## src/rtl/axi_lite_wr_arbiter.sv

```systemverilog
`default_nettype none
// ============================================================================
// Module   : axi_lite_wr_arbiter
// Purpose  : Round-robin arbiter that lets NUMBER_MASTER AXI-Lite write masters
//            share one slave port, with one outstanding write at a time.
// Revision : 1.0 - initial release
// ============================================================================
module axi_lite_wr_arbiter #(
    parameter int                        NUMBER_MASTER   = 2,
    parameter int                        AXI_DATA_WIDTH  = 32,
    parameter int                        AXI_ADDR_WIDTH  = 32,
    parameter logic [AXI_ADDR_WIDTH-1:0] AXI_ADDR_OFFSET = 32'h1000_0000,
    parameter logic [AXI_ADDR_WIDTH-1:0] AXI_ADDR_RANGE  = 32'h0000_FFFF
) (
    input  logic                                      aclk,
    input  logic                                      areset,
    // upstream masters
    input  logic [NUMBER_MASTER*AXI_ADDR_WIDTH-1:0]   s_axi_awaddr,
    input  logic [NUMBER_MASTER-1:0]                  s_axi_awvalid,
    output logic [NUMBER_MASTER-1:0]                  s_axi_awready,
    input  logic [NUMBER_MASTER*AXI_DATA_WIDTH-1:0]   s_axi_wdata,
    input  logic [NUMBER_MASTER*AXI_DATA_WIDTH/8-1:0] s_axi_wstrb,
    input  logic [NUMBER_MASTER-1:0]                  s_axi_wvalid,
    output logic [NUMBER_MASTER-1:0]                  s_axi_wready,
    output logic [NUMBER_MASTER*2-1:0]                s_axi_bresp,
    output logic [NUMBER_MASTER-1:0]                  s_axi_bvalid,
    input  logic [NUMBER_MASTER-1:0]                  s_axi_bready,
    // downstream slave
    output logic [AXI_ADDR_WIDTH-1:0]                 m_axi_awaddr,
    output logic                                      m_axi_awvalid,
    input  logic                                      m_axi_awready,
    output logic [AXI_DATA_WIDTH-1:0]                 m_axi_wdata,
    output logic [AXI_DATA_WIDTH/8-1:0]               m_axi_wstrb,
    output logic                                      m_axi_wvalid,
    input  logic                                      m_axi_wready,
    input  logic [1:0]                                m_axi_bresp,
    input  logic                                      m_axi_bvalid,
    output logic                                      m_axi_bready,
    // status
    output logic [NUMBER_MASTER-1:0]                  grant,
    output logic                                      busy
);

    localparam int c_STRB_W = AXI_DATA_WIDTH / 8;
    localparam int c_IDX_W  = (NUMBER_MASTER > 1) ? $clog2(NUMBER_MASTER) : 1;

    // One extra bit so OFFSET+RANGE cannot wrap past the top of the address space.
    localparam logic [AXI_ADDR_WIDTH:0] c_ADDR_LO = {1'b0, AXI_ADDR_OFFSET};
    localparam logic [AXI_ADDR_WIDTH:0] c_ADDR_HI = {1'b0, AXI_ADDR_OFFSET} + {1'b0, AXI_ADDR_RANGE};

    typedef enum logic [1:0] {
        ST_IDLE = 2'd0,
        ST_DATA = 2'd1,
        ST_RESP = 2'd2
    } state_t;

    state_t                     r_state;
    state_t                     w_state_nxt;
    logic [NUMBER_MASTER-1:0]   r_grant;
    logic [NUMBER_MASTER-1:0]   w_grant_nxt;
    logic [c_IDX_W-1:0]         r_gidx;
    logic [c_IDX_W-1:0]         w_gidx_nxt;
    logic [c_IDX_W-1:0]         r_rr_ptr;
    logic [c_IDX_W-1:0]         w_rr_ptr_nxt;
    logic                       r_aw_done;
    logic                       w_aw_done_nxt;
    logic                       r_w_done;
    logic                       w_w_done_nxt;

    logic [NUMBER_MASTER-1:0]   w_req;
    logic                       w_found;
    logic [c_IDX_W-1:0]         w_pick;
    logic                       w_aw_hs;
    logic                       w_w_hs;
    logic                       w_b_hs;

    generate
        for (genvar gi = 0; gi < NUMBER_MASTER; gi++) begin : g_req
            logic [AXI_ADDR_WIDTH:0] w_addr_ext;
            assign w_addr_ext = {1'b0, s_axi_awaddr[gi*AXI_ADDR_WIDTH +: AXI_ADDR_WIDTH]};
            assign w_req[gi]  = s_axi_awvalid[gi] &&
                                (w_addr_ext >= c_ADDR_LO) && (w_addr_ext <= c_ADDR_HI);
        end
    endgenerate

    // First requester at or after the round-robin pointer, in cyclic order.
    always_comb begin
        int v_idx;
        w_found = 1'b0;
        w_pick  = '0;
        v_idx   = 0;
        for (int k = 0; k < NUMBER_MASTER; k++) begin
            v_idx = int'(r_rr_ptr) + k;
            if (v_idx >= NUMBER_MASTER) begin
                v_idx = v_idx - NUMBER_MASTER;
            end
            if (!w_found && w_req[v_idx]) begin
                w_found = 1'b1;
                w_pick  = c_IDX_W'(v_idx);
            end
        end
    end

    // Channel steering towards and from the granted master.
    always_comb begin
        m_axi_awaddr  = '0;
        m_axi_awvalid = 1'b0;
        m_axi_wdata   = '0;
        m_axi_wstrb   = '0;
        m_axi_wvalid  = 1'b0;
        m_axi_bready  = 1'b0;
        s_axi_awready = '0;
        s_axi_wready  = '0;
        s_axi_bvalid  = '0;
        s_axi_bresp   = '0;
        for (int i = 0; i < NUMBER_MASTER; i++) begin
            if (r_grant[i]) begin
                m_axi_awaddr = s_axi_awaddr[i*AXI_ADDR_WIDTH +: AXI_ADDR_WIDTH];
                m_axi_wdata  = s_axi_wdata[i*AXI_DATA_WIDTH +: AXI_DATA_WIDTH];
                m_axi_wstrb  = s_axi_wstrb[i*c_STRB_W +: c_STRB_W];
                if (r_state == ST_DATA) begin
                    m_axi_awvalid   = s_axi_awvalid[i] & ~r_aw_done;
                    s_axi_awready[i] = m_axi_awready & ~r_aw_done;
                    m_axi_wvalid    = s_axi_wvalid[i] & ~r_w_done;
                    s_axi_wready[i] = m_axi_wready & ~r_w_done;
                end
                if (r_state == ST_RESP) begin
                    s_axi_bvalid[i]       = m_axi_bvalid;
                    s_axi_bresp[i*2 +: 2] = m_axi_bresp;
                    m_axi_bready          = s_axi_bready[i];
                end
            end
        end
    end

    assign w_aw_hs = m_axi_awvalid & m_axi_awready;
    assign w_w_hs  = m_axi_wvalid & m_axi_wready;
    assign w_b_hs  = m_axi_bvalid & m_axi_bready;

    always_comb begin
        w_state_nxt   = r_state;
        w_grant_nxt   = r_grant;
        w_gidx_nxt    = r_gidx;
        w_rr_ptr_nxt  = r_rr_ptr;
        w_aw_done_nxt = r_aw_done;
        w_w_done_nxt  = r_w_done;
        case (r_state)
            ST_IDLE: begin
                if (w_found) begin
                    w_grant_nxt         = '0;
                    w_grant_nxt[w_pick] = 1'b1;
                    w_gidx_nxt          = w_pick;
                    w_state_nxt         = ST_DATA;
                end
            end
            ST_DATA: begin
                // AW and W may finish in either order or together.
                w_aw_done_nxt = r_aw_done | w_aw_hs;
                w_w_done_nxt  = r_w_done | w_w_hs;
                if (w_aw_done_nxt && w_w_done_nxt) begin
                    w_state_nxt = ST_RESP;
                end
            end
            ST_RESP: begin
                if (w_b_hs) begin
                    w_state_nxt   = ST_IDLE;
                    w_grant_nxt   = '0;
                    w_aw_done_nxt = 1'b0;
                    w_w_done_nxt  = 1'b0;
                    w_rr_ptr_nxt  = (r_gidx == c_IDX_W'(NUMBER_MASTER - 1)) ? '0 : r_gidx + 1'b1;
                end
            end
            default: begin
                w_state_nxt = ST_IDLE;
                w_grant_nxt = '0;
            end
        endcase
    end

    always_ff @(posedge aclk) begin
        if (areset) begin
            r_state   <= ST_IDLE;
            r_grant   <= '0;
            r_gidx    <= '0;
            r_rr_ptr  <= '0;
            r_aw_done <= 1'b0;
            r_w_done  <= 1'b0;
        end else begin
            r_state   <= w_state_nxt;
            r_grant   <= w_grant_nxt;
            r_gidx    <= w_gidx_nxt;
            r_rr_ptr  <= w_rr_ptr_nxt;
            r_aw_done <= w_aw_done_nxt;
            r_w_done  <= w_w_done_nxt;
        end
    end

    assign grant = r_grant;
    assign busy  = (r_state != ST_IDLE);

endmodule
`default_nettype wire

```

## config.mk

```make
export PLATFORM = ihp-sg13g2
export DESIGN_NAME = axi_lite_wr_arbiter
export DESIGN_NICKNAME = d
export VERILOG_FILES = /design/src/rtl/axi_lite_wr_arbiter.sv
export SDC_FILE = /design/constraint.sdc
export NUM_CORES = 1
export LEC_CHECK = 0
export BUFFER_PORTS_ARGS = -buffer_cell sg13g2_buf_2
export CORE_MARGIN = 20
export CORE_UTILIZATION = 36
export CTS_CLUSTER_SIZE = 4
export DETAILED_ROUTE_END_ITERATION = 10
export GPL_ROUTABILITY_DRIVEN = 0
export GPL_TIMING_DRIVEN = 0
export PLACE_DENSITY = 0.95
export SLEW_MARGIN = 20
export SYNTH_ARGS = -nofsm -noshare
export SYNTH_HDL_FRONTEND = slang
export SYNTH_SLANG_ARGS = --single-unit
```

## constraint.sdc

```tcl
create_clock -name aclk -period 1.6 [get_ports aclk]
set_clock_uncertainty 0.2 [all_clocks]
set_input_delay 0.08 -clock aclk [delete_from_list [all_inputs] [get_ports aclk]]
set_output_delay 0.08 -clock aclk [all_outputs]
set_load 0.02 [all_outputs]
```

**After elaboration in Yosys (flattened, before gate mapping)**

Index checks and enable logic that the tools add are counted.

- Add/sub/neg operators: 4
- Multipliers: 0
- Div/mod/pow operators: 0
- Order comparisons: 10
- Equality and inequality tests: 5
- Shift operators: 0
- Multiplexer cells: 54
- Bitwise gates (word level): 14
- Reduce and logical (&&, ||, !) cells: 16

Operator list:

| cell | count |
|---|---|
| 2-to-1 mux 32 bit | 6 |
| >= comparator 32 x 29 -> 1 bit (second input constant) | 2 |
| less-or-equal comparator 32 x 29 -> 1 bit (second input constant) | 2 |
| less-than comparator 32 x 3 -> 1 bit (second input constant) | 2 |
| 2-to-1 mux 1 bit | 34 |
| 2-to-1 mux 2 bit | 7 |
| one-hot mux 2 bit (3 select lines) | 2 |
| AND 1 bit | 9 |
| 2-to-1 mux 4 bit | 2 |
| logical AND 1 bit | 7 |
| AND reduction 2 bit | 3 |
| AND reduction 3 bit | 2 |
| inequality test 2 bit (second input constant) | 2 |
| one-hot mux 1 bit (2 select lines) | 2 |
| nonzero test 2 bit | 2 |
| NOT 1 bit | 3 |
| subtractor 1 x 2 -> 3 bit (second input constant) | 1 |
| subtractor 2 x 2 -> 3 bit (second input constant) | 1 |
| adder 1 x 1 -> 2 bit (second input constant) | 1 |
| == test 2 x 1 -> 1 bit (second input constant) | 1 |
| == test 2 bit (second input constant) | 1 |
| >= comparator 1 x 2 -> 1 bit (second input constant) | 1 |
| >= comparator 2 bit (second input constant) | 1 |
| logical NOT 2 bit | 1 |
| other kinds (7) | 8 |

- Bits in registers: 8
- Bits in latches: 0
- Bits in writable memories: 0
- Bits in read-only memories: 0
- Bits of input ports: 149
- Output and inout port bits: 84
- Memories kept: 0

**Depth between registers and ports, before layout**

Gate-level depths: netlist (run 1).

- Depth after elaboration: 16
- Gate-level depth with buffers: 7
- Mapped depth without buffers: 5

**Worst setup path after synthesis (run 1)**

Ideal clock, no wire load.

- Kind: reg-to-reg
- Start point: register r_grant[1], in the netlist grant[1]
- End point: register r_rr_ptr
- Data arrival time: 868 ps
- Path slack: 409 ps
- Stages on the path, launching flop included: 7
- Period minus slack after synthesis: 1,191 ps
- Cell sequence: dfrbpq_1 > buf_4 > nand3b_1 > a21o_1 > or2_1 > mux2_1 > nor2_2

- Cells in the longest elaborated chain, start to end: 3

Ends and longest elaborated chain:

| element | RTL line | text |
|---|---|---|
| from (decl) | 59 | `logic [NUMBER_MASTER-1:0] r_grant;` |
| from (signal assigned) | 190 | `r_grant <= w_grant_nxt;` |
| 2-to-1 mux 1 bit | 117 | `if (r_grant[i]) begin` |
| AND 1 bit | 138 | `assign w_b_hs = m_axi_bvalid & m_axi_bready;` |
| AND reduction 2 bit (no line) | - |  |
| to (signal assigned) | 192 | `r_rr_ptr <= w_rr_ptr_nxt;` |
| to (decl) | 63 | `logic [c_IDX_W-1:0] r_rr_ptr;` |

No other way between the ends.
A chain may end at the register's enable or synchronous reset.

**Worst setup path after layout (run 1)**

- Start point: register r_grant[0], in the netlist grant[0]
- End point: output port m_axi_awaddr[24]

- Cells in the longest elaborated chain, start to end: 2

Ends and longest elaborated chain:

| element | RTL line | text |
|---|---|---|
| 2-to-1 mux 32 bit (2 in series) | 117 |  |
| to (decl) | 29 | `output logic [AXI_ADDR_WIDTH-1:0] m_axi_awaddr,` |

No other way between the ends.

==> results by stage, run 1 <==
Pwr:
- In this run the static leakage power is 139 nW.
- Of the total power, combinational logic draws 0.272.
- Dividing total power by cell area gives a power density of 107 nW/µm².
- The power share of the sequential group is 0.514.
- The internal portion of the total power is 0.435 mW.
- The total power of the final layout is 0.526 mW.
- Of the total power, the share spent switching nets is 0.173.
- The worst-case IR drop observed on VDD is 0.00305 V.
- The share of total power dissipated in the clock network is 0.215.
- The analysis attributes to net switching a power of 0.0908 mW.

Drt:
- In this run the remaining antenna-violating nets after routing total 0.
- The first routing iteration left 129 violations.
- After detailed routing, the number of vias per cell comes to 5.32.
- Before antenna repair, the detailed router went through 4 iterations.
- The wire length on Metal3 is 6200 µm.
- The final route contains 2727 vias.
- After detailed routing, the wire length on Metal2 is 6840 µm.
- The routed wire length per instance is 26.9 µm.
- The routed design uses 743 µm of Metal4 wire.
- In the routed design, unresolved DRC markers number 0.
- The wire length after detailed routing is 13800 µm.

Finish:
- The layout cell share with drive strength beyond 1 is 0.503.
- The signed area change from the synthesized netlist to the final layout is 99.0%.
- For this run, the post-layout net count is 664.
- In the final layout, flip-flops and latches occupy 394 µm².
- The repair_antennas step left the layout with diodes totalling 0.
- The multi-input logic area is 1520 µm².
- Counting the fill cells in the layout gives 340.

Clocking:
- The cell sitting at the root of the clock tree is a buf_4.
- The maximum clock insertion buffer count is 2.
- TritonCTS built the clock tree.
- At the later pin of the worst-skew pair, clock insertion delay measures 160 ps.
- The number of clock sinks is 8.
- Counting the buffers created by CTS gives 3.
- CTS built an H-tree with a depth of 1.
- Clock-pin slew was measured on the worst setup and hold paths at 40 ps.

Critical path:
- The worst endpoint required time is 1320 ps.
- The cell repeated most along the worst path is buf_2.
- The family with the most delay on the worst path is buffers and inverters.
- The largest fanout on the critical path is 8.
- The critical path capture point type is an output pin.
- The number of buffers and inverters on the critical path is 8.
- The setup path with the least slack is of type flop to output pin.
- The critical path goes through buf_8 -> nor2b_1 -> buf_2 -> buf_2 -> buf_8 -> buf_2 -> buf_4 -> a22oi_1 -> inv_1 -> buf_2.
- The startpoint class of the critical path is a flop.
- For flop-to-flop paths, the worst setup slack is 290 ps.
- The number of cells on the worst reg-to-reg path is 6.
- The critical path crosses 10 cells after its start point.
- The critical path arrival is 1220 ps.
- The stage delay of the slowest cell on the critical path is 200 ps.
- Among all stages on the critical path, the largest delay is contributed by dfrbpq_2.

Status:
- The run finished with clean final reports.

Synthesis:
- The largest total area in the synthesized netlist belongs to a22oi_1.
- For this run, the chip area from Yosys synthesis comes to 2460 µm².
- The netlist uses 23 different library cells.
- The share of the synthesized area in the top cell type is 0.304.
- The combined area of all synthesized cells is 2460 µm².
- The most used flip-flop cell after synthesis is dfrbpq_1.
- The post-synthesis sequential area ratio is 0.159.
- In the synthesized netlist, the cells that appear most often are inv_1, a22oi_1, nor2_1, buf_1, nand2b_1.
- After synthesis, the cell types taking the most area are a22oi_1, inv_1, dfrbpq_1.
- After synthesis, the mean cell area works out to 9.85 µm².
- The most repeated cell in the gate-level netlist after synthesis is inv_1.
- Synthesis handed over a netlist of 250 instances.
- The count of warnings emitted by yosys is 1.
- After synthesis the netlist holds a flip-flop and latch count of 8.

STA:
- The count of final max-slew check failures came to 0.
- The worst slack on hold paths is 7.96 ps.
- The setup-violating endpoint count in the final report is 0.
- The number of max-fanout violations in the final report is 0.
- Summed over all failing endpoints, the final setup total negative slack is 0 ps.
- Setup repair after global routing left no endpoint under its margin.
- The worst pin sits at a relative slew slack of 0.921.
- The final critical-path required period is 1500 ps.
- Dividing the final minimum period by the clock period gives 0.941.
- The pin slew with the least headroom to its limit is 198 ps.
- The maximum clock frequency is 665 MHz.
- The final number of hold-violating endpoints is 0.

Die:
- The floorplan step set the die height to 123 µm.
- The die covers 15100 µm².
- The die outline width is 123 µm.
- The total area inside the core boundary comes to 6520 µm².
- Pin placement for this block handled 233 I/O pins.
- The number of tap instances is 0.
- The total number of placement rows is 21.
- The initial utilization of the core area, before any placement, comes to 0.378.

Placement:
- The detailed-placement wirelength estimate is 12600 µm.
- The quantity of I/O buffers inserted on ports is 231.

Global routing:
- The pin count of the biggest net entering global routing is 9.
- The initial antenna violation count is 0.
- The global routing usage summed across all routing layers is 0.117.
- The total congestion overflow after global routing is 0.
- The number of global-route vias before repair was 2549.
- The first-pass GRT wire length is 19500 µm.

Min path:
- The worst hold path class is input port to flop.
- The number of instances on the worst hold path is 4.

Run:
- Across the run, the number of max-cap violations was 0.
[cell families after synthesis]
kind of cell           count (synthesis)  synth area share
buffers and inverters                 92             0.223
AO/OA/AOI/OAI                         83             0.363
AND/OR/NAND/NOR                       65             0.244
flip-flops                             8             0.159
multiplexers                           1           0.00738
other                                  1           0.00295
[worst paths after layout]
| path | startpoint | endpoint |
|---|---|---|
| hold / removal | m_axi_wready | r_w_done |
| setup reg to reg | r_state[1] | r_rr_ptr |
| setup / recovery | grant[0] | m_axi_awaddr[24] |
| hold reg to reg | r_aw_done | r_aw_done |
[placed cells by master (no fill, tap or decap)]
cell,Yosys,routed
nor2_2,1,1
buf_8,0,2
a22oi_1,69,69
buf_4,1,6
buf_1,13,18
and2_1,4,4
a21o_1,5,5
dfrbpq_1,8,7
nand3b_1,6,6
mux2_1,1,1
nand4_1,2,2
nor3_1,4,4
a21oi_1,9,9
nand2b_1,10,10
nor4_1,5,5
dfrbpq_2,0,1
tiehi,1,8
dlygate4sd3_1,0,2
nor2b_1,3,3
inv_1,74,74
or2_1,3,3
buf_2,4,246
nand3_1,3,3
nor2_1,14,14
nor3_2,2,2
nand2_1,8,8
[per-stage QoR]
step,util,cell area [µm²],instances,setup WS [ps]
6_report,0.752,4900,513,95.1
3_3_place_gp,0.707,4610,488,250
5_1_grt,0.752,4900,513,15.6
3_5_place_dp,0.728,4750,507,-105
2_1_floorplan,-,2510,257,409
4_1_cts,0.746,4860,512,8.47
[sequential cells by signal (all words and copies together), names as in the netlist]
signal     flops
grant          2
r_rr_ptr       1
r_gidx         1
r_state        2
r_w_done       1
r_aw_done      1
[cell type report]
| type | count | share of cell area |
|---|---|---|
| Timing Repair Buffer | 253 | 0.477 |
| Multi-Input combinational cell | 149 | 0.309 |
| Inverter | 74 | 0.0822 |
| Sequential cell | 8 | 0.0804 |
| Buffer | 18 | 0.0300 |
| Tie cell | 8 | 0.0119 |
| Clock buffer | 3 | 0.00889 |
[metal layers]
metal	vias to the layer above	share of wire	global-route usage
Metal1	1368	-	-
Metal4	0	0.054	0
Metal3	134	0.45	0.183
Metal5	-	0	0
Metal2	1225	0.50	0.300
[worst min-delay path, stage by stage]
cell	delay (ps)
buf_2	60
nand3b_1	40
a21o_1	80
a21oi_1	70
[power groups by stage]
stage	registers (mW)	logic, mW	clock network, mW
6_report	0.270	0.143	0.113
2_1_floorplan	0.273	0.00932	0
5_1_grt	0.270	0.153	0.126
4_1_cts	0.270	0.141	0.117
3_3_place_gp	0.273	0.132	0
3_5_place_dp	0.273	0.138	0
[repair_timing]
| action | CTS | global route |
|---|---|---|
| hold buffers | 2 | 0 |
| endpoints found under the hold margin | 2 | 0 |
| gates resized for setup | 10 | 12 |
| endpoints found under the setup margin | 20 | 54 |
| pin swaps | 0 | 0 |
| setup buffers | 0 | 1 |
No activity file was read; power rests on OpenSTA's default activity.
==> run 2, diff against run 1 <==
- BUFFER_PORTS_ARGS: -buffer_cell sg13g2_buf_2 -> -buffer_cell sg13g2_buf_1
==> results by stage, run 2 (same netlist as run 1, synthesis figures left out) <==
Clocking:
- The number of clock sinks is 8.
- The clock root buffer master is buf_4.
- TritonCTS built the clock tree.
- The clock transition at the register clock pins on the worst setup and hold paths after CTS is 40 ps.
- In this run the number of H-tree levels came out at 1.
- Counting along the longest clock path gives a buffer depth of 2.
- The later pin in the worst-skew pair is clocked with a latency of 160 ps.
- TritonCTS created 3 clock buffers.

Die:
- The floorplan die area is 15100 µm².
- The number of tap instances is 0.
- The floorplan has 21 rows.
- The core area is 6520 µm².
- Measured along the x axis, the die boundary spans 123 µm.
- The initial utilization of the core area, before any placement, comes to 0.378.
- The count of boundary I/O pins is 233.
- The die extent in y is 123 µm.

Drt:
- The routed via count divided by cell count is 5.13.
- Before antenna repair, the detailed router went through 4 iterations.
- After detailed routing, the number of remaining DRC violations is 0.
- For this block, the routed nets add up to 13300 µm of wire.
- The detailed router's first-iteration violation count is 127.
- The routed wire length per instance is 25.9 µm.
- In this run the remaining antenna-violating nets after routing total 0.
- The routed layout has 2635 vias.

Finish:
- Compared with the post-synthesis result, the final layout area differs by 85.3%.
- The number of nets in the final layout is 665.
- The post-route cell area is 4560 µm².
- The library cells used most frequently in the layout, excluding fill and tap cells, are buf_1, inv_1, a22oi_1.
- The layout cell share with drive strength beyond 1 is 0.0856.
- The count of placed standard cells in the final layout, fillers left out is 514.
- The library cell used most frequently in the layout, excluding fill and tap cells, is buf_1.
- The number of antenna diodes in the final layout is 0.

STA:
- The final number of hold-violating endpoints is 0.
- The share of the clock period used by the worst path after layout is 0.936.
- The number of max-fanout violations in the final report is 0.
- At the pin with the least slew margin, the transition time is 173 ps.
- For the finished layout, the period the worst path requires is 1500 ps.
- On the final layout, the worst hold slack is 7.80 ps.
- Setup repair after global routing left no endpoint under its margin.
- The maximum clock frequency is 667 MHz.
- The headroom to the max-slew limit is 0.931.
- The count of final max-slew check failures is 0.
- After layout, the worst setup slack is 102 ps.
- The setup-violating endpoint count in the final report is 0.

Global routing:
- For this run the aggregate overflow at the end of global routing stands at 0.
- The number of global-route vias before repair is 2485.
- The first-pass GRT wire length is 19300 µm.
- The global routing usage summed across all routing layers is 0.116.
- The initial antenna violation count is 0.
- The pin count of the biggest net entering global routing is 9.

Placement:
- After detailed placement, the total cell area comes to 4330 µm².
- The worst setup timing slack at the placement stage is -134 ps.
- The number of placed instances, taps included, is 507.
- The quantity of I/O buffers inserted on ports is 231.
- The detailed-placement wirelength estimate is 12100 µm.

Pwr:
- Of the total power, the share spent switching nets is 0.184.
- For this design the ratio of total power to cell area is 107 nW/µm².
- The combinational share of power is 0.218.
- The net switching power figure is 0.0904 mW.
- The worst-case vdd ir drop is 0.00253 V.
- The part of the total power dissipated in the clock network is 0.230.
- The static leakage is 145 nW.
- The total internal power is 0.399 mW.
- The share of total power dissipated in sequential elements is 0.552.

Critical path:
- The largest fanout on the critical path is 8.
- The category of the most critical setup path is flop to output pin.
- The slowest stage of the critical path belongs to the cell dfrbpq_2.
- The worst setup path is launched from a flop.
- The worst endpoint required time is 1320 ps.
- The cell repeated most along the worst path is buf_1.
- The critical path arrival is 1220 ps.
- The critical path capture point type is an output pin.
- The stage delay of the slowest cell on the critical path is 200 ps.
- Traced cell by cell, the critical path runs through buf_8 -> nor2b_1 -> buf_2 -> buf_1 -> buf_1 -> a22oi_1 -> inv_1 -> buf_1.

Min path:
- The worst hold path class is input port to flop.

Status:
- The flow ran to the end, and the final reports show no timing, DRC or antenna violations.

Run:
- Across the run, the number of max-cap violations was 0.
## run 2: cell count changes in the layout (fill, tap and decap cells not counted), sizes merged
cell / previous run / this run
buf: 272 / 273
## run 2: metal layers
layer	GRT usage	vias up	wire, µm
Metal4	0.00124	0	532
Metal5	0	-	0
Metal1	-	1375	-
Metal2	0.299	1161	6830
Metal3	0.181	99	5950
## run 2: worst paths after layout
check,from,to,slack [ps],cells after the start
min reg2reg,r_aw_done,r_aw_done,100,2
max reg2reg,r_state[1],r_rr_ptr,290,6
max,grant[0],m_axi_wdata[16],100,8
min,m_axi_wready,r_w_done,8,4
## run 2: worst max-delay path: cells and delay by family, from the launching register on
family / cells / cell delay (ps)
AOI/OAI and AO/OA: 1 / 100
buffers and inverters: 6 / 640
DFF: 1 / 200
and+or+nand+nor: 1 / 90
## run 2: per-stage QoR
| stage | power (mW) | TNS [ps] | util |
|---|---|---|---|
| after floorplan | 0.282 | 0 | - |
| after global placement | 0.370 | 0 | 0.643 |
| after detailed placement | 0.375 | -1670 | 0.664 |
| after CTS | 0.491 | 0 | 0.688 |
| after global routing | 0.512 | 0 | 0.700 |
| final | 0.490 | 0 | 0.700 |
## run 2: final cells by class
type / count / area, µm²
Clock buffer: 3 / 43.5
Fill cell: 360 / 1950
Buffer: 18 / 161
Multi-Input combinational cell: 149 / 1520
Inverter: 74 / 403
Sequential cell: 8 / 394
Timing Repair Buffer: 254 / 1990
Tie cell: 8 / 58.1
## run 2: power by group through the flow
| stage | logic (mW) | clock network (mW) | registers (mW) |
|---|---|---|---|
| floorplan | 0.00932 | 0 | 0.273 |
| global placement | 0.0968 | 0 | 0.273 |
| detailed placement | 0.101 | 0 | 0.273 |
| CTS | 0.105 | 0.115 | 0.270 |
| global route | 0.118 | 0.124 | 0.270 |
| finish | 0.107 | 0.112 | 0.270 |
## run 2: timing repair
action / 4_1_cts / 5_1_grt
hold endpoints to repair: 2 / 0
setup buffers: 2 / 0
gates resized for setup: 24 / 19
hold buffers: 2 / 0
endpoints found under the setup margin: 39 / 63
==> run 3, diff against run 2 <==
- HOLD_SLACK_MARGIN: default -> 0.05
==> results by stage, run 3 (same netlist as run 1, synthesis figures left out) <==
Status:
- The flow ran to the end, and the final reports show no timing, DRC or antenna violations.

Die:
- The total number of placement rows is 21.
- During I/O placement, the number of pins put on the boundary was 233.
- The core area is 6520 µm².
- The floorplan step set the die height to 123 µm.
- The die covers 15100 µm².
- The flow inserted 0 tap cells.
- The initial standard-cell utilization of the core is 0.378.
- Measured along the x axis, the die boundary spans 123 µm.

Clocking:
- For the worst-skew pair, the clock arrives at the later sink with an insertion delay of 160 ps.
- The number of clock sinks is 8.
- Buffers inserted during clock tree synthesis total 3.
- No sink is reached through more buffers than the 2 on the longest clock path.
- The CTS tree is done.
- In this run the number of H-tree levels came out at 1.
- The clock root buffer master is buf_4.
- After clock tree synthesis, the clock-pin slew on the worst setup and hold paths is 40 ps.

STA:
- The number of max-fanout violations in the final report is 0.
- The count of final max-slew check failures was 0.
- Dividing the final minimum period by the clock period gives 0.939.
- Setup repair after global routing left no endpoint under its margin.
- Headroom to the max-slew limit came out at 0.931.
- Setup violations remaining at the end of the flow were counted as 0.
- The final critical-path required period is 1500 ps.
- The final number of hold-violating endpoints is 0.
- The maximum clock frequency is 666 MHz.
- The worst slack on hold paths is 49.6 ps.
- For the pin with the worst max-slew slack, the measured transition is 174 ps.
- For the final routed database, the setup TNS stands at 0 ps.

Critical path:
- The startpoint class of the critical path is a flop.
- Of all nets on the critical path, the largest fanout is 8.
- The critical path arrival is 1220 ps.
- The worst endpoint required time is 1320 ps.
- STA classifies the critical path endpoint as an output pin.
- The category of the most critical setup path is flop to output pin.
- The worst reg-to-reg setup slack is 180 ps.

Drt:
- The routed via count divided by cell count is 5.17.
- The routed wire length per instance is 26.1 µm.
- The pre-antenna-repair detailed-routing pass consisted of 4 iterations.
- The wire length after detailed routing is 13400 µm.
- The remaining design rule violation count is 0.
- Detailed routing inserted a total of 2668 vias.
- The detailed router's first-iteration violation count is 128.
- The count of nets left with antenna violations after detail routing is 0.

Pwr:
- Power comes to 0.493 mW.
- The total power density per cell area is 107 nW/µm².
- The static leakage is 144 nW.
- The worst-case vdd ir drop is 0.00204 V.

Global routing:
- The global routing usage summed across all routing layers is 0.117.
- The initial antenna violation count was 0.
- The total congestion overflow after global routing is 0.
- The Metal3 track demand over resource in global routing is 0.181.
- In the global route stage, Metal2 resource usage came out at 0.303.
- The number of global-route vias before repair is 2493.
- The highest-utilization routing layer at the global route stage is Metal2.
- The first global-routing pass estimated 19500 µm of wire.
- Entering global routing, the biggest net connects 9 pins.
- The Metal4 track demand over resource is 0.00124.

Finish:
- The layout cell share with drive strength beyond 1 is 0.0853.
- The signed area change from the synthesized netlist to the final layout is 86.6%.
- Leaving out fill and tap cells, the most frequent cell in the layout is buf_1.
- Leaving out fill and tap cells, the most frequent cells in the layout are buf_1, inv_1, a22oi_1.
- The number of nets in the final layout is 667.
- The share of the core filled with cells in the final layout is 0.705.
- The count of inserted antenna diode cells is 0.

Run:
- The max-capacitance violation count is 0.

Placement:
- The detailed-placement wirelength estimate is 12100 µm.
- The quantity of I/O buffers inserted on ports is 231.

Min path:
- The worst hold path belongs to the class input port to flop.
[run 3: layout make-up]
cell class | count | area (µm²)
sequential | 8 | 394
clock buffer | 3 | 43.5
buffer | 18 | 161
timing repair buffer | 256 | 2020
fill | 355 | 1920
tie | 8 | 58.1
multi-input combinational | 149 | 1520
inverter | 74 | 403
[run 3: metrics by stage]
stage	cells	setup slack (ps)	cell area, µm²
final	516	97.7	4590
after global routing	516	2.57	4590
after CTS	516	4.17	4510
after detailed placement	507	-134	4330
after global placement	488	227	4190
after floorplan	257	409	2510
[run 3: final timing paths]
check | startpoint | endpoint | cells past startpoint
max reg2reg | r_state[1] | r_w_done | 5
min reg2reg | r_aw_done | r_aw_done | 2
max | grant[0] | m_axi_wdata[16] | 8
min | s_axi_awvalid[1] | r_gidx | 5
[run 3: report_power, final]
part           total, mW  switching [mW]  internal (mW)
Combinational      0.109          0.0470         0.0617
Clock              0.113          0.0448         0.0685
Sequential         0.270     0.000000613          0.270
[run 3: layer usage]
layer | wire length (µm) | vias up
Metal1 | - | 1377
Metal2 | 6980 | 1196
Metal3 | 5960 | 95
Metal4 | 504 | 0
Metal5 | 0 | -
[run 3: worst max-delay path, cell delays in order, from the launching register on]
cell and delay, ps:
dfrbpq_2 210, buf_8 90, nor2b_1 90, buf_2 100, buf_1 110, buf_1 170, a22oi_1 100, inv_1 50
buf_1 130
[run 3: timing repair]
action / 4_1_cts / 5_1_grt
endpoints found under the setup margin: 39 / 62
hold endpoints to repair: 5 / 0
hold buffers: 4 / 0
gates cloned: 0 / 0
setup buffers: 2 / 0
gates resized for setup: 24 / 19
